### src/rtl/up_ramcfg_initctl.sv
// Config-RAM front end: passes host up-protocol accesses through to the RAM macro
// and, on request, fills every RAM address with one value.
module up_ramcfg_initctl #(
    parameter int G_ADDR  = 10,
    parameter int G_WIDTH = 32,
    parameter int G_TMO   = 255
) (
    input  logic               clk,
    input  logic               rst,
    input  logic               init_start,
    input  logic [G_WIDTH-1:0] init_val,
    output logic               init_busy,
    output logic               init_done,
    output logic               init_err,
    input  logic               hupen,
    input  logic               hupws,
    input  logic               huprs,
    input  logic [G_ADDR-1:0]  hupa,
    input  logic [G_WIDTH-1:0] hupdi,
    output logic [G_WIDTH-1:0] hupdo,
    output logic               huprdy,
    output logic               upen,
    output logic               upws,
    output logic               uprs,
    output logic [G_ADDR-1:0]  upa,
    output logic [G_WIDTH-1:0] updi,
    input  logic [G_WIDTH-1:0] updo,
    input  logic               uprdy
);

    typedef enum logic [2:0] {
        S_IDLE,
        S_HOST,
        S_INIT_WR,
        S_INIT_GAP,
        S_INIT_END
    } state_t;

    localparam logic [G_ADDR-1:0] ADDR_LAST = '1;
    localparam logic [7:0]        TMO_LIM   = 8'(G_TMO);

    state_t             state_q, state_d;
    logic [G_ADDR-1:0]  addr_q, addr_d;
    logic [7:0]         tmo_q, tmo_d;
    logic [7:0]         tmo_inc;
    logic               pend_q, pend_d;
    logic               err_q, err_d;
    logic [G_WIDTH-1:0] val_q, val_d;
    logic [G_ADDR-1:0]  upa_q, upa_d;
    logic [G_WIDTH-1:0] updi_q, updi_d;
    logic               start_acc;

    // A start request is only honoured while no sweep is in progress.
    assign start_acc = init_start && ((state_q == S_IDLE) || (state_q == S_HOST));
    assign tmo_inc   = tmo_q + 8'd1;

    always_comb begin
        state_d = state_q;
        addr_d  = addr_q;
        tmo_d   = tmo_q;
        pend_d  = pend_q;
        err_d   = err_q;
        val_d   = val_q;

        if (start_acc) begin
            val_d = init_val;
            err_d = 1'b0;
        end

        case (state_q)
            S_IDLE: begin
                if (init_start || pend_q) begin
                    state_d = S_INIT_WR;
                    addr_d  = '0;
                    tmo_d   = '0;
                end else if (hupen) begin
                    state_d = S_HOST;
                end
            end
            S_HOST: begin
                if (init_start) begin
                    pend_d = 1'b1;
                end
                if (!hupen) begin
                    state_d = S_IDLE;
                end
            end
            S_INIT_WR: begin
                if (uprdy) begin
                    if (addr_q == ADDR_LAST) begin
                        state_d = S_INIT_END;
                    end else begin
                        addr_d  = addr_q + G_ADDR'(1);
                        state_d = S_INIT_GAP;
                    end
                end else begin
                    tmo_d = tmo_inc;
                    if (tmo_inc == TMO_LIM) begin
                        err_d   = 1'b1;
                        state_d = S_INIT_END;
                    end
                end
            end
            S_INIT_GAP: begin
                // One idle cycle lets the macro drop its request latch.
                tmo_d   = '0;
                state_d = S_INIT_WR;
            end
            S_INIT_END: begin
                pend_d  = 1'b0;
                state_d = S_IDLE;
            end
            default: begin
                state_d = S_IDLE;
            end
        endcase
    end

    // Address and data keep the last value driven so the macro pins stay quiet when idle.
    always_comb begin
        upa_d  = upa_q;
        updi_d = updi_q;
        case (state_q)
            S_HOST: begin
                upa_d  = hupa;
                updi_d = hupdi;
            end
            S_INIT_WR: begin
                upa_d  = addr_q;
                updi_d = val_q;
            end
            default: begin
                upa_d  = upa_q;
                updi_d = updi_q;
            end
        endcase
    end

    always_comb begin
        upen   = 1'b0;
        upws   = 1'b0;
        uprs   = 1'b0;
        upa    = upa_q;
        updi   = updi_q;
        huprdy = 1'b0;
        case (state_q)
            S_HOST: begin
                upen   = hupen;
                upws   = hupws;
                uprs   = huprs;
                upa    = hupa;
                updi   = hupdi;
                huprdy = uprdy;
            end
            S_INIT_WR: begin
                upen = 1'b1;
                upws = 1'b1;
                upa  = addr_q;
                updi = val_q;
            end
            default: begin
                upen = 1'b0;
            end
        endcase
    end

    assign hupdo     = updo;
    assign init_done = (state_q == S_INIT_END);
    assign init_err  = err_q;
    assign init_busy = pend_q || (state_q == S_INIT_WR) || (state_q == S_INIT_GAP)
                       || (state_q == S_INIT_END);

    always_ff @(posedge clk) begin
        if (rst) begin
            state_q <= S_IDLE;
            addr_q  <= '0;
            tmo_q   <= '0;
            pend_q  <= 1'b0;
            err_q   <= 1'b0;
            val_q   <= '0;
            upa_q   <= '0;
            updi_q  <= '0;
        end else begin
            state_q <= state_d;
            addr_q  <= addr_d;
            tmo_q   <= tmo_d;
            pend_q  <= pend_d;
            err_q   <= err_d;
            val_q   <= val_d;
            upa_q   <= upa_d;
            updi_q  <= updi_d;
        end
    end

endmodule
### config.mk
export PLATFORM = asap7
export DESIGN_NAME = up_ramcfg_initctl
export DESIGN_NICKNAME = d
export VERILOG_FILES = /design/src/rtl/up_ramcfg_initctl.sv
export SDC_FILE = /design/constraint.sdc
export NUM_CORES = 1
export LEC_CHECK = 0
export ABC_AREA = 1
export BUFFER_PORTS_ARGS = -buffer_cell BUFx2_ASAP7_75t_R
export CORE_UTILIZATION = 45
export CORNER = BC
export DETAILED_ROUTE_END_ITERATION = 12
export PLACE_DENSITY = 0.73
export SLEW_MARGIN = 20
export SYNTH_ARGS = -nofsm -noshare
export SYNTH_HDL_FRONTEND = slang
export SYNTH_SLANG_ARGS = --single-unit
### constraint.sdc
# times in ps, capacitances in fF
create_clock -name clk -period 280 [get_ports clk]
set_input_delay 14 -clock clk [delete_from_list [all_inputs] [get_ports clk]]
set_output_delay 14 -clock clk [all_outputs]
set_load 10 [all_outputs]
### asap7_excerpts/config.mk
# Some lines of asap7/config.mk
# The design's config.mk overrides what is set with ?=.
export DONT_USE_CELLS          = *x1p*_ASAP7* *xp*_ASAP7*
export DONT_USE_CELLS          += SDF* ICG*
export MIN_ROUTING_LAYER       ?= M2
export MIN_CLK_ROUTING_LAYER   ?= M4
export MAX_ROUTING_LAYER       ?= M7
### asap7_excerpts/tech.lef
# Some lines of asap7/lef/asap7_tech_1x_201209.lef
LAYER M2
  TYPE ROUTING ;
  DIRECTION HORIZONTAL ;
  WIDTH 0.018 ;
  PITCH 0.045 0.036 ;
END M2
LAYER M3
  TYPE ROUTING ;
  DIRECTION VERTICAL ;
  PITCH 0.036 ;
  WIDTH 0.018 ;
END M3
LAYER M4
  TYPE ROUTING ;
  DIRECTION HORIZONTAL ;
  PITCH 0.048 ;
  WIDTH 0.024 ;
END M4
LAYER M5
  TYPE ROUTING ;
  DIRECTION VERTICAL ;
  PITCH 0.048 ;
  WIDTH 0.024 ;
END M5
LAYER M6
  TYPE ROUTING ;
  DIRECTION HORIZONTAL ;
  PITCH 0.064 ;
  WIDTH 0.032 ;
END M6
LAYER M7
  TYPE ROUTING ;
  DIRECTION VERTICAL ;
  PITCH 0.064 ;
  WIDTH 0.032 ;
  TYPE ROUTING ;
  DIRECTION VERTICAL ;
END M7
# Some lines of asap7/lef/asap7sc7p5t_28_R_1x_220121a.lef
SITE asap7sc7p5t
  CLASS CORE ;
  SIZE 0.054 BY 0.270 ;
END asap7sc7p5t
### asap7_excerpts/setRC.tcl
# Some lines of asap7/setRC.tcl
# Resistance in kohm and capacitance in fF, per um of wire. Final timing uses extracted values instead.
set_layer_rc -layer M2 -resistance 4.62311E-02 -capacitance 1.84542E-01
set_layer_rc -layer M3 -resistance 3.63251E-02 -capacitance 1.53955E-01
set_layer_rc -layer M4 -resistance 2.03083E-02 -capacitance 1.89434E-01
set_layer_rc -layer M5 -resistance 1.93005E-02 -capacitance 1.71593E-01
set_layer_rc -layer M6 -resistance 1.18619E-02 -capacitance 1.76146E-01
set_layer_rc -layer M7 -resistance 1.25311E-02 -capacitance 1.47030E-01
set_wire_rc -signal -resistance 3.23151E-02 -capacitance 1.73323E-01
set_wire_rc -clock -resistance 5.13971E-02 -capacitance 1.44549E-01
### asap7_excerpts/cells.lib
/* Excerpt of the cell library that the flow read, with its values unchanged. It holds, for a
   selection of cell families, the type with the most instances after synthesis of the first run. It
   also covers part of the worst setup path after synthesis of the first run. Some of that path's
   arcs have their delay table, with only the index points near the path's slews and loads. Of an
   arc's conditions, only those that set its delay on the path are kept. All files have the units
   and conditions of the first. Other cells, attributes and tables are omitted. */
/* asap7/lib/NLDM/asap7sc7p5t_AO_RVT_FF_nldm_211120.lib.gz */
library (asap7sc7p5t_AO_RVT_FF_nldm_211120) {
  delay_model : table_lookup;
  capacitive_load_unit (1,ff);
  leakage_power_unit : "1pW";
  time_unit : "1ps";
  voltage_unit : "1V";
  nom_temperature : 0;
  nom_voltage : 0.77;
  operating_conditions (PVT_0P77V_0C) {
    process : 1;
    temperature : 0;
    voltage : 0.77;
  }
  lu_table_template (delay_template_7x7_x1) {
    variable_1 : input_net_transition;
    variable_2 : total_output_net_capacitance;
  }
  cell (AO221x1_ASAP7_75t_R) {
    area : 0.1458;
    pin (Y) {
      direction : output;
      function : "(A1 * A2) + (B1 * B2) + (C)";
      timing () {
        related_pin : "B2";
        timing_sense : positive_unate;
        timing_type : combinational;
        when : "(A1 * !A2 * B1 * !C)";
        cell_rise (delay_template_7x7_x1) {
          index_1 ("10, 20, 40");
          index_2 ("5.76, 11.52");
          values ( \
            "32.6866, 47.9592", \
            "34.4556, 49.7075", \
            "37.3581, 52.6628" \
          );
        }
      }
    }
    pin (A1) {
      direction : input;
      capacitance : 0.524398;
    }
    pin (A2) {
      direction : input;
      capacitance : 0.490212;
    }
    pin (B1) {
      direction : input;
      capacitance : 0.570435;
    }
    pin (B2) {
      direction : input;
      capacitance : 0.537586;
    }
    pin (C) {
      direction : input;
      capacitance : 0.534412;
    }
  }
}
/* asap7/lib/NLDM/asap7sc7p5t_INVBUF_RVT_FF_nldm_220122.lib.gz */
library (asap7sc7p5t_INVBUF_RVT_FF_nldm_211120) {
  lu_table_template (delay_template_7x7_x1) {
    variable_1 : input_net_transition;
    variable_2 : total_output_net_capacitance;
  }
  cell (BUFx2_ASAP7_75t_R) {
    area : 0.0729;
    leakage_power () {
      value : 86.9786;
    }
    pin (Y) {
      direction : output;
      function : "A";
    }
    pin (A) {
      direction : input;
      capacitance : 0.577042;
    }
  }
  cell (BUFx3_ASAP7_75t_R) {
    area : 0.08748;
    pin (Y) {
      direction : output;
      function : "A";
      timing () {
        related_pin : "A";
        timing_sense : positive_unate;
        timing_type : combinational;
        cell_rise (delay_template_7x7_x1) {
          index_1 ("5, 10, 20");
          index_2 ("2.88, 5.76, 11.52");
          values ( \
            "13.2707, 16.1685, 21.4832", \
            "14.7776, 17.6644, 22.9715", \
            "17.495, 20.3944, 25.6585" \
          );
        }
      }
    }
    pin (A) {
      direction : input;
      capacitance : 0.693513;
    }
  }
  cell (INVx1_ASAP7_75t_R) {
    area : 0.04374;
    leakage_power () {
      value : 32.6162;
    }
    pin (Y) {
      direction : output;
      function : "!A";
    }
    pin (A) {
      direction : input;
      capacitance : 0.683716;
    }
  }
  cell (INVx2_ASAP7_75t_R) {
    area : 0.05832;
    pin (Y) {
      direction : output;
      function : "!A";
      timing () {
        related_pin : "A";
        timing_sense : negative_unate;
        timing_type : combinational;
        cell_fall (delay_template_7x7_x1) {
          index_1 ("20, 40");
          index_2 ("5.76, 11.52, 23.04");
          values ( \
            "14.151, 21.0103, 34.3626", \
            "18.3764, 26.9845, 40.8532" \
          );
        }
      }
    }
    pin (A) {
      direction : input;
      capacitance : 1.32045;
    }
  }
}
/* asap7/lib/NLDM/asap7sc7p5t_OA_RVT_FF_nldm_211120.lib.gz */
library (asap7sc7p5t_OA_RVT_FF_nldm_211120) {
  cell (OA21x2_ASAP7_75t_R) {
    area : 0.10206;
    leakage_power () {
      value : 118.393;
    }
    pin (Y) {
      direction : output;
      function : "(A1 * B) + (A2 * B)";
    }
    pin (A1) {
      direction : input;
      capacitance : 0.618357;
    }
    pin (A2) {
      direction : input;
      capacitance : 0.64849;
    }
    pin (B) {
      direction : input;
      capacitance : 0.636321;
    }
  }
}
/* asap7/lib/NLDM/asap7sc7p5t_SIMPLE_RVT_FF_nldm_211120.lib.gz */
library (asap7sc7p5t_SIMPLE_RVT_FF_nldm_250407) {
  lu_table_template (delay_template_7x7) {
    variable_1 : input_net_transition;
    variable_2 : total_output_net_capacitance;
  }
  cell (AND2x2_ASAP7_75t_R) {
    area : 0.08748;
    cell_leakage_power : 91.3895;
    leakage_power () {
      value : 91.3895;
    }
    pin (Y) {
      direction : output;
      function : "(A * B)";
      timing () {
        related_pin : "A";
        timing_sense : positive_unate;
        timing_type : combinational;
        cell_rise (delay_template_7x7) {
          index_1 ("40, 80");
          index_2 ("1.44, 2.88, 5.76");
          values ( \
            "19.8962, 22.4671, 26.8813", \
            "23.2849, 25.939, 30.4172" \
          );
        }
      }
    }
    pin (A) {
      direction : input;
      capacitance : 0.565527;
    }
    pin (B) {
      direction : input;
      capacitance : 0.577011;
    }
  }
  cell (NAND2x1_ASAP7_75t_R) {
    area : 0.08748;
    pin (Y) {
      direction : output;
      function : "(!A) + (!B)";
      timing () {
        related_pin : "A";
        timing_sense : negative_unate;
        timing_type : combinational;
        cell_rise (delay_template_7x7) {
          index_1 ("20, 40, 80");
          index_2 ("1.44, 2.88");
          values ( \
            "14.6909, 18.764", \
            "19.5726, 24.8797", \
            "26.6672, 33.6571" \
          );
        }
      }
    }
    pin (A) {
      direction : input;
      capacitance : 1.07898;
    }
    pin (B) {
      direction : input;
      capacitance : 1.08055;
    }
  }
}
/* asap7/lib/NLDM/asap7sc7p5t_SEQ_RVT_FF_nldm_220123.lib */
library (asap7sc7p5t_SEQ_RVT_FF_nldm_220123) {
  lu_table_template (delay_template_7x7) {
    variable_1 : input_net_transition;
    variable_2 : total_output_net_capacitance;
  }
  cell (DFFHQNx1_ASAP7_75t_R) {
    area : 0.2916;
    leakage_power () {
      value : 150.698;
    }
    pin (QN) {
      direction : output;
      function : "IQN";
      timing () {
        related_pin : "CLK";
        timing_sense : non_unate;
        timing_type : rising_edge;
        cell_rise (delay_template_7x7) {
          index_1 ("5, 10");
          index_2 ("2.88, 5.76");
          values ( \
            "42.5329, 51.6495", \
            "44.0722, 53.2093" \
          );
        }
      }
    }
    pin (CLK) {
      direction : input;
      capacitance : 0.52201;
    }
    pin (D) {
      direction : input;
      capacitance : 0.62135;
    }
    ff (IQN,IQNN) {
      clocked_on : "CLK";
      next_state : "!D";
    }
  }
}
Cells and area after synthesis of the first run, for the excerpt's cell types
Cells by type
  DFFHQNx1: count 97, total area 28.285 µm²
  INVx1: count 85, total area 3.718 µm²
  OA21x2: count 62, total area 6.328 µm²
  BUFx2: count 57, total area 4.155 µm²
  AND2x2: count 51, total area 4.461 µm²
  AO221x1: count 42, total area 6.124 µm²
  NAND2x1: count 19, total area 1.662 µm²
  BUFx3: count 9, total area 0.787 µm²
  INVx2: count 2, total area 0.117 µm²
  other types (17): count 148, total area 15.440 µm²
  total: count 572, total area 71.078 µm²

Cell delays on the worst setup path before layout of the first run
No wires, ideal clock.
Launch
  kind: register to register
  launch clock arrival: 0.0 ps
Arcs
  DFFHQNx1: arc CLK to QN, edge in and out rise to rise, slew at the input 0.0 ps, fanout 5, output load 5.32 fF, arc delay 48.7 ps
  INVx2: arc A to Y, edge in and out rise to fall, slew at the input 39.5 ps, fanout 10, output load 6.41 fF, arc delay 19.2 ps
  NAND2x1: arc A to Y, edge in and out fall to rise, slew at the input 24.1 ps, fanout 3, output load 2.36 fF, arc delay 18.5 ps
  AND2x2: arc B to Y, edge in and out rise to rise, slew at the input 22.4 ps, fanout 6, output load 3.85 fF, arc delay 23.1 ps
  BUFx3: arc A to Y, edge in and out rise to rise, slew at the input 15.7 ps, fanout 10, output load 5.38 fF, arc delay 18.8 ps
  AO221x1: arc B2 to Y, edge in and out rise to rise, slew at the input 14.0 ps, fanout 2, output load 10.57 fF, arc delay 46.1 ps
  AND2x2: arc A to Y, edge in and out rise to rise, slew at the input 66.0 ps, fanout 1, output load 0.62 fF, arc delay 20.6 ps
End of the path
  arrival time: 195.1 ps
  data required time: 264.9 ps
  path slack: 69.8 ps

==> impl_metrics.prom, run 1 <==
# TYPE chip_impl_metric gauge
chip_impl_info{name="outcome",value="completed"} 1
chip_impl_metric{name="postRouteWirelength",unit="mm"} 1.61
chip_impl_info{name="clockRootBuffer",value="BUFx4_ASAP7_75t_R"} 1
chip_impl_metric{name="reg2reg_setup_slack",unit="ps"} 47
chip_impl_info{name="tritoncts",value="done"} 1
chip_impl_metric{name="timing.final.crit_period",unit="ps"} 272
chip_impl_metric{name="path_max_fanout",unit=""} 21
chip_impl_metric{name="grt_overall_usage",unit=""} 0.0922
chip_impl_metric{name="placeable_core_region",unit="um^2"} 156
chip_impl_metric{name="syn-cell-area",unit="um^2"} 71.1
chip_impl_metric{name="peak_supply_drop",unit="V"} 0.00483
chip_impl_metric{name="tritoncts_num_sinks",unit=""} 97
chip_impl_metric{name="hold_depth",unit=""} 4
chip_impl_metric{name="seq_area_frac_synth",unit=""} 0.398
chip_impl_metric{name="leakagePower",unit="nW"} 54.2
chip_impl_metric{name="critical_path.max_stage_delay",unit="ps"} 55
chip_impl_metric{name="cellPowerDensity",unit="mW/mm^2"} 21100
chip_impl_metric{name="finished_layout_cell_area",unit="um^2"} 90.0
chip_impl_metric{name="synthesis.instances",unit=""} 572
chip_impl_metric{name="design.die.area",unit="um^2"} 212
chip_impl_metric{name="clk_latency",unit="ps"} 50
chip_impl_metric{name="antenna_violating_nets_post_route",unit=""} 0
chip_impl_metric{name="relSlewSlack",unit=""} 0.658
chip_impl_metric{name="grt_pass1_vias",unit=""} 5445
chip_impl_metric{name="multi_input_comb_area",unit="um^2"} 33.9
chip_impl_metric{name="worst_pin_slew",unit="ps"} 110
chip_impl_info{name="worstHoldStart",value="init_val[6]"} 1
chip_impl_metric{name="placed_area",unit="um^2"} 79.0
chip_impl_metric{name="synth_cell_type_count",unit=""} 26
chip_impl_info{name="synth_ff_type",value="DFFHQNx1_ASAP7_75t_R"} 1
chip_impl_metric{name="cp_data_arrival_time",unit="ps"} 258
chip_impl_metric{name="dr.first_iter.drc_count",unit=""} 167
chip_impl_metric{name="final.period_utilization",unit=""} 0.971
chip_impl_info{name="crit_family",value="buffers and inverters"} 1
chip_impl_info{name="synthMostInstantiatedCell",value="DFFHQNx1_ASAP7_75t_R"} 1
chip_impl_metric{name="inserted_diodes",unit=""} 0
chip_impl_metric{name="reg2regPathDepth",unit=""} 10
chip_impl_metric{name="site_rows",unit=""} 46
chip_impl_metric{name="cap_violations",unit=""} 0
chip_impl_metric{name="die_h",unit="um"} 14.6
chip_impl_metric{name="ys_async_sr_fraction",unit=""} 0
chip_impl_metric{name="cp.buffers_inverters",unit=""} 2
chip_impl_metric{name="ff_latch_area",unit="um^2"} 28.3
chip_impl_metric{name="viasPerCell",unit=""} 6.52
chip_impl_info{name="critical_path.reg2reg.startpoint",value="state_q[2]"} 1
chip_impl_info{name="worstHoldEndpoint",value="val_q[6]"} 1
chip_impl_metric{name="m3_length",unit="um"} 760
chip_impl_info{name="setup.worst_path.class",value="flop to output port"} 1
chip_impl_metric{name="drt_drc_violations_left",unit=""} 0
chip_impl_info{name="post_synth_most_frequent_cells",value="DFFHQNx1_ASAP7_75t_R (97), INVx1_ASAP7_75t_R (85), OA21x2_ASAP7_75t_R (62), BUFx2_ASAP7_75t_R (57), AND2x2_ASAP7_75t_R (51)"} 1
chip_impl_metric{name="cts_inserted_buffers",unit=""} 9
chip_impl_metric{name="drive_gt1_frac",unit=""} 0.526
chip_impl_metric{name="grt_pass1_wl",unit="mm"} 2.52
chip_impl_info{name="cell_taking_the_most_area_after_synthesis",value="DFFHQNx1_ASAP7_75t_R"} 1
chip_impl_metric{name="fillerInstances",unit=""} 757
chip_impl_metric{name="setup_tns",unit="ps"} 0
chip_impl_metric{name="yosysWarningCount",unit=""} 1
chip_impl_metric{name="timing.final.max_slew_violations",unit=""} 0
chip_impl_metric{name="finalSetupViolations",unit=""} 0
chip_impl_metric{name="wl_per_cell",unit="um"} 1.86
chip_impl_metric{name="synth.top_cell.area_share",unit=""} 0.398
chip_impl_metric{name="detailed_place_hpwl",unit="mm"} 1.15
chip_impl_info{name="critical_path.slowest_cell",value="DFFHQNx2_ASAP7_75t_R"} 1
chip_impl_metric{name="fin_total_pwr",unit="mW"} 1.90
chip_impl_info{name="min-delay-path-class",value="input port to flop"} 1
chip_impl_metric{name="grt_remaining_overflow",unit=""} 0
chip_impl_metric{name="die_w",unit="um"} 14.6
chip_impl_metric{name="layout.nets",unit=""} 884
chip_impl_metric{name="numPortBuffers",unit=""} 129
chip_impl_info{name="critPathCaptureType",value="output port"} 1
chip_impl_info{name="crit_path_cell_trace",value="AND2x2, NAND2x1, INVx1, AO221x1, BUFx2"} 1
chip_impl_metric{name="m2_length",unit="um"} 576
chip_impl_metric{name="syn_to_final_growth",unit="%"} 26.7
chip_impl_metric{name="routed-via-count",unit=""} 5658
chip_impl_metric{name="hold_violations",unit=""} 0
chip_impl_info{name="rsz_0062_raised_after_global_routing",value="false"} 1
chip_impl_metric{name="clk_pin_slew",unit="ps"} 22
chip_impl_metric{name="drt_pass1_iterations",unit=""} 4
chip_impl_metric{name="cts.htree.levels",unit=""} 3
chip_impl_metric{name="synth_seq_cells",unit=""} 97
chip_impl_metric{name="clock_path_buffers",unit=""} 2
chip_impl_metric{name="crit_required",unit="ps"} 266
chip_impl_metric{name="io-pin-count",unit=""} 194
chip_impl_metric{name="gpl.final_weighted_congestion",unit=""} 0.582
chip_impl_info{name="worstReg2RegEnd",value="addr_q[4]"} 1
chip_impl_metric{name="initial_utilization",unit=""} 0.457
chip_impl_metric{name="mean_instance_size_in_the_synthesized_netlist",unit="um^2"} 0.124
chip_impl_metric{name="maxClockFrequency",unit="GHz"} 3.68
chip_impl_metric{name="postSynthNetCount",unit=""} 685
chip_impl_info{name="netlist_top_cells_area",value="DFFHQNx1_ASAP7_75t_R (40%), OA21x2_ASAP7_75t_R (8.9%), AO221x1_ASAP7_75t_R (8.6%)"} 1
chip_impl_info{name="worst_setup_path_start_kind",value="flop"} 1
chip_impl_metric{name="maximum_number_of_pins_on_one_net_before_global_route_repair",unit=""} 49
chip_impl_metric{name="clock_skew",unit="ps"} 3.20
chip_impl_metric{name="wl_m4",unit="um"} 189
cell families after synthesis:
kind of cell	synth area share
DFF	0.398
AOI/OAI and AO/OA	0.247
buffers and inverters	0.126
and+or+nand+nor	0.220
xor gates and xnor gates	0.00903
registers in the layout, summed over array words and instances (netlist names):
signal / cells
addr_q: 10
val_q: 32
init_err: 1
updi_q: 32
tmo_q: 8
pend_q: 1
state_q: 3
upa_q: 10
how the worst max path moves through the flow:
stage | startpoint | to | slack, ps | cells after the start
detailed placement | state_q[1] | updi[9] | 44 | 6
finish | state_q[1] | upa[4] | 8 | 5
global placement | state_q[2] | updi[5] | 49 | 7
CTS | state_q[1] | updi[9] | 4 | 6
global route | state_q[1] | upa[4] | 0.02 | 5
floorplan | state_q[0] | upa_q[6] | 70 | 6
cell usage in the layout (no fill, tap or decap), types with 2 or more instances in the layout:
master and count:
BUFx2_ASAP7_75t_R 240, DFFHQNx1_ASAP7_75t_R 96, INVx1_ASAP7_75t_R 85, OA21x2_ASAP7_75t_R 62, AND2x2_ASAP7_75t_R 50, AO221x1_ASAP7_75t_R 42
NOR2x1_ASAP7_75t_R 41, AND3x1_ASAP7_75t_R 33, AOI21x1_ASAP7_75t_R 25, NAND2x1_ASAP7_75t_R 19, BUFx3_ASAP7_75t_R 14, AO21x1_ASAP7_75t_R 11
BUFx4_ASAP7_75t_R 9, NOR2x2_ASAP7_75t_R 7, OAI21x1_ASAP7_75t_R 6, NAND2x2_ASAP7_75t_R 4, XOR2x2_ASAP7_75t_R 4, NAND3x1_ASAP7_75t_R 4
OA211x2_ASAP7_75t_R 3, INVx2_ASAP7_75t_R 2, AO21x2_ASAP7_75t_R 2, NOR3x1_ASAP7_75t_R 2, AND4x1_ASAP7_75t_R 2, BUFx24_ASAP7_75t_R 2
INVx5_ASAP7_75t_R 2
worst min-delay path, cell delays in order:
cell and delay [ps]:
BUFx2_ASAP7_75t_R 11, BUFx2_ASAP7_75t_R 12, BUFx2_ASAP7_75t_R 12, OA21x2_ASAP7_75t_R 16
power breakdown:
| group | leakage [nW] | internal (mW) | total [mW] | switching [mW] |
|---|---|---|---|---|
| registers | 15.9 | 0.627 | 0.659 | 0.0315 |
| clock network | 2.13 | 0.212 | 0.401 | 0.189 |
| logic | 36.2 | 0.304 | 0.838 | 0.534 |
| total | 54.2 | 1.14 | 1.90 | 0.755 |
metrics by stage:
step / cells / setup slack [ps] / utilization / hold WS [ps]
4_1_cts: 851 / 4.02 / 0.570 / 0.00500
2_1_floorplan: 572 / 69.8 / - / 19.6
5_1_grt: 868 / 0.0156 / 0.579 / 0.0291
6_report: 868 / 8.00 / 0.579 / 1.73
3_5_place_dp: 737 / 44.5 / 0.508 / 28.2
3_3_place_gp: 737 / 48.9 / 0.508 / 28.2
timing repair:
action / in CTS / in global routing
hold buffers: 94 / 17
pin swaps: 1 / 0
hold endpoints to repair: 59 / 17
gates resized for setup: 0 / 2
setup buffers: 4 / 0
setup endpoints to repair: 26 / 29
routing by layer:
metal  global-route usage  vias to the layer above  share of wire
M7                      0                        -              0
M6                0.00182                        0         0.0012
M5                 0.0325                       12          0.052
M4                 0.0426                      113           0.12
M3                  0.185                      347           0.47
M2                  0.189                     2939           0.36
M1                      -                     2247              -
layout make-up:
| type | count | share of cell area |
|---|---|---|
| clock buffer | 13 | 0.0238 |
| sequential | 97 | 0.314 |
| tap | 92 | 0.0298 |
| timing repair buffer | 255 | 0.210 |
| multi-input combinational | 321 | 0.377 |
| clock inverter | 3 | 0.00308 |
| inverter | 87 | 0.0426 |
(Power assumes the default switching activity.)
==> inputs of run 2 (changes only) <==
--- a/constraint.sdc
+++ b/constraint.sdc
@@ -4,2 +4,2 @@
 set_output_delay 14 -clock clk [all_outputs]
-set_load 10 [all_outputs]
+set_load 1 [all_outputs]
==> impl_metrics.prom, run 2 (same netlist as run 1, synthesis figures left out) <==
# TYPE chip_impl_metric gauge
chip_impl_info{name="mostFrequentLayoutCell",value="BUFx2_ASAP7_75t_R"} 1
chip_impl_info{name="clockRootBuffer",value="BUFx4_ASAP7_75t_R"} 1
chip_impl_metric{name="clk_latency",unit="ps"} 49
chip_impl_metric{name="setup_tns",unit="ps"} 0
chip_impl_metric{name="cts_inserted_buffers",unit=""} 9
chip_impl_info{name="worst_setup_path_endpoint",value="updi[29]"} 1
chip_impl_metric{name="drt_pass1_iterations",unit=""} 4
chip_impl_metric{name="timing.final.max_slew_violations",unit=""} 0
chip_impl_metric{name="m2_length",unit="um"} 582
chip_impl_metric{name="viasPerCell",unit=""} 6.74
chip_impl_metric{name="inserted_diodes",unit=""} 0
chip_impl_metric{name="peak_supply_drop",unit="V"} 0.00486
chip_impl_metric{name="power_switching",unit="mW"} 0.511
chip_impl_metric{name="worst_pin_slew",unit="ps"} 117
chip_impl_metric{name="maxClockFrequency",unit="GHz"} 3.81
chip_impl_metric{name="reg2reg_setup_slack",unit="ps"} 53
chip_impl_metric{name="cp_data_arrival_time",unit="ps"} 249
chip_impl_info{name="outcome",value="completed"} 1
chip_impl_metric{name="preCtsSetupSlack",unit="ps"} 48.0
chip_impl_info{name="min-delay-path-class",value="input port to flop"} 1
chip_impl_metric{name="cts.htree.levels",unit=""} 3
chip_impl_info{name="rsz_0062_raised_after_global_routing",value="false"} 1
chip_impl_metric{name="power.combinational.fraction",unit=""} 0.387
chip_impl_info{name="largestRegisters",value="updi_q: 32 flops, val_q: 32 flops"} 1
chip_impl_metric{name="io-pin-count",unit=""} 194
chip_impl_metric{name="wl_per_cell",unit="um"} 1.95
chip_impl_metric{name="post_layout_nonfiller_instances",unit=""} 856
chip_impl_metric{name="antenna_violating_nets_post_route",unit=""} 0
chip_impl_info{name="critPathCaptureType",value="output port"} 1
chip_impl_metric{name="final_standard_cell_utilization_of_the_core",unit=""} 0.568
chip_impl_metric{name="grt_overall_usage",unit=""} 0.0936
chip_impl_metric{name="postRouteWirelength",unit="mm"} 1.67
chip_impl_metric{name="drive_gt1_frac",unit=""} 0.518
chip_impl_metric{name="hold_violations",unit=""} 0
chip_impl_metric{name="clk_pin_slew",unit="ps"} 20
chip_impl_metric{name="gpl.final_weighted_congestion",unit=""} 0.575
chip_impl_metric{name="syn_to_final_growth",unit="%"} 24.3
chip_impl_metric{name="sw_frac_of_total",unit=""} 0.330
chip_impl_metric{name="internal_power",unit="mW"} 1.04
chip_impl_metric{name="final.period_utilization",unit=""} 0.938
chip_impl_metric{name="grt_pass1_wl",unit="mm"} 2.55
chip_impl_metric{name="detailed_place_hpwl",unit="mm"} 1.12
chip_impl_metric{name="layout.nets",unit=""} 872
chip_impl_metric{name="numPortBuffers",unit=""} 129
chip_impl_info{name="critical_path.reg2reg.startpoint",value="addr_q[0]"} 1
chip_impl_metric{name="path_max_fanout",unit=""} 21
chip_impl_metric{name="grt_remaining_overflow",unit=""} 0
chip_impl_metric{name="site_rows",unit=""} 46
chip_impl_metric{name="clock_skew",unit="ps"} 2.86
chip_impl_info{name="worst_setup_path_start_kind",value="flop"} 1
chip_impl_metric{name="fin_total_pwr",unit="mW"} 1.55
chip_impl_metric{name="dr.first_iter.drc_count",unit=""} 155
chip_impl_metric{name="whs",unit="ps"} 2.07
chip_impl_metric{name="placeable_core_region",unit="um^2"} 156
chip_impl_metric{name="leakagePower",unit="nW"} 52.5
chip_impl_metric{name="drt_drc_violations_left",unit=""} 0
chip_impl_info{name="setup.worst_path.class",value="flop to output port"} 1
chip_impl_metric{name="routed-via-count",unit=""} 5772
chip_impl_metric{name="crit_required",unit="ps"} 266
chip_impl_info{name="layout.cells.most_common_list",value="BUFx2_ASAP7_75t_R (234), DFFHQNx1_ASAP7_75t_R (97), INVx1_ASAP7_75t_R (84)"} 1
chip_impl_metric{name="grt_pass1_vias",unit=""} 5490
chip_impl_metric{name="wl_m4",unit="um"} 209
chip_impl_metric{name="relSlewSlack",unit=""} 0.634
chip_impl_info{name="tritoncts",value="done"} 1
chip_impl_metric{name="die_w",unit="um"} 14.6
chip_impl_metric{name="cap_violations",unit=""} 0
chip_impl_metric{name="maximum_number_of_pins_on_one_net_before_global_route_repair",unit=""} 46
chip_impl_info{name="critPathLaunch",value="state_q[1]"} 1
chip_impl_metric{name="postLayoutSetupSlackWorst",unit="ps"} 17.4
chip_impl_metric{name="power.clock.fraction",unit=""} 0.188
chip_impl_metric{name="pwr-share-seq",unit=""} 0.425
chip_impl_metric{name="timing.final.crit_period",unit="ps"} 263
chip_impl_info{name="worstReg2RegEnd",value="addr_q[4]"} 1
chip_impl_metric{name="placed_area",unit="um^2"} 79.1
chip_impl_metric{name="initial_utilization",unit=""} 0.457
chip_impl_metric{name="design.die.area",unit="um^2"} 212
chip_impl_metric{name="tritoncts_num_sinks",unit=""} 97
chip_impl_metric{name="m3_length",unit="um"} 785
chip_impl_metric{name="die_h",unit="um"} 14.6
chip_impl_metric{name="finished_layout_cell_area",unit="um^2"} 88.4
chip_impl_metric{name="place_inst",unit=""} 736
chip_impl_metric{name="cellPowerDensity",unit="mW/mm^2"} 17500
chip_impl_info{name="dr.max_layer_used",value="M6"} 1
chip_impl_metric{name="clock_path_buffers",unit=""} 2
chip_impl_metric{name="finalSetupViolations",unit=""} 0
chip_impl_metric{name="reg2regPathDepth",unit=""} 9
run 2: cell types whose count changed in the layout (fill, tap and decap cells not counted), sizes merged:
cell,change
BUF,-11
INV,-1
run 2: layout make-up:
cell class	instances	area (um^2)
clock buffer	14	1.44
clock inverter	2	0.146
fill	735	67.2
inverter	87	3.85
multi-input combinational	321	33.9
sequential	97	28.3
tap	92	2.68
timing repair buffer	243	18.0
run 2: worst min-delay path by stage:
stage,slack [ps],cells past startpoint,startpoint,to
global placement,28,0,updo[13],hupdo[13]
floorplan,20,1,init_val[24],val_q[24]
global route,-0.2,4,init_val[19],val_q[19]
finish,2,3,rst,state_q[1]
detailed placement,28,0,updo[13],hupdo[13]
CTS,0.1,4,init_val[7],val_q[7]
run 2: timing repair:
item,4_1_cts,5_1_grt
resized for setup,2,0
hold endpoints to repair,55,16
hold buffers,85,16
pin swaps,0,1
endpoints found under the setup margin,42,10
setup buffers,0,3
gates cloned,0,0
run 2: power by group through the flow:
stage | clock network [mW] | logic (mW) | registers (mW)
6_report | 0.291 | 0.600 | 0.659
5_1_grt | 0.308 | 0.624 | 0.662
4_1_cts | 0.297 | 0.587 | 0.659
3_5_place_dp | 0 | 0.555 | 0.680
3_3_place_gp | 0 | 0.551 | 0.679
2_1_floorplan | 0 | 0.440 | 0.677
run 2: critical path, cell delays in order, from the launching register on:
cell                  delay (ps)
DFFHQNx1_ASAP7_75t_R          54
AND2x2_ASAP7_75t_R            25
NAND2x1_ASAP7_75t_R           16
INVx1_ASAP7_75t_R             48
AO221x1_ASAP7_75t_R           36
BUFx2_ASAP7_75t_R             17
run 2: routing by layer:
layer / vias to the layer above / GRT usage
M1: 2223 / -
M2: 3023 / 0.192
M3: 399 / 0.184
M4: 115 / 0.0454
M5: 12 / 0.0356
M6: 0 / 0.00182
M7: - / 0
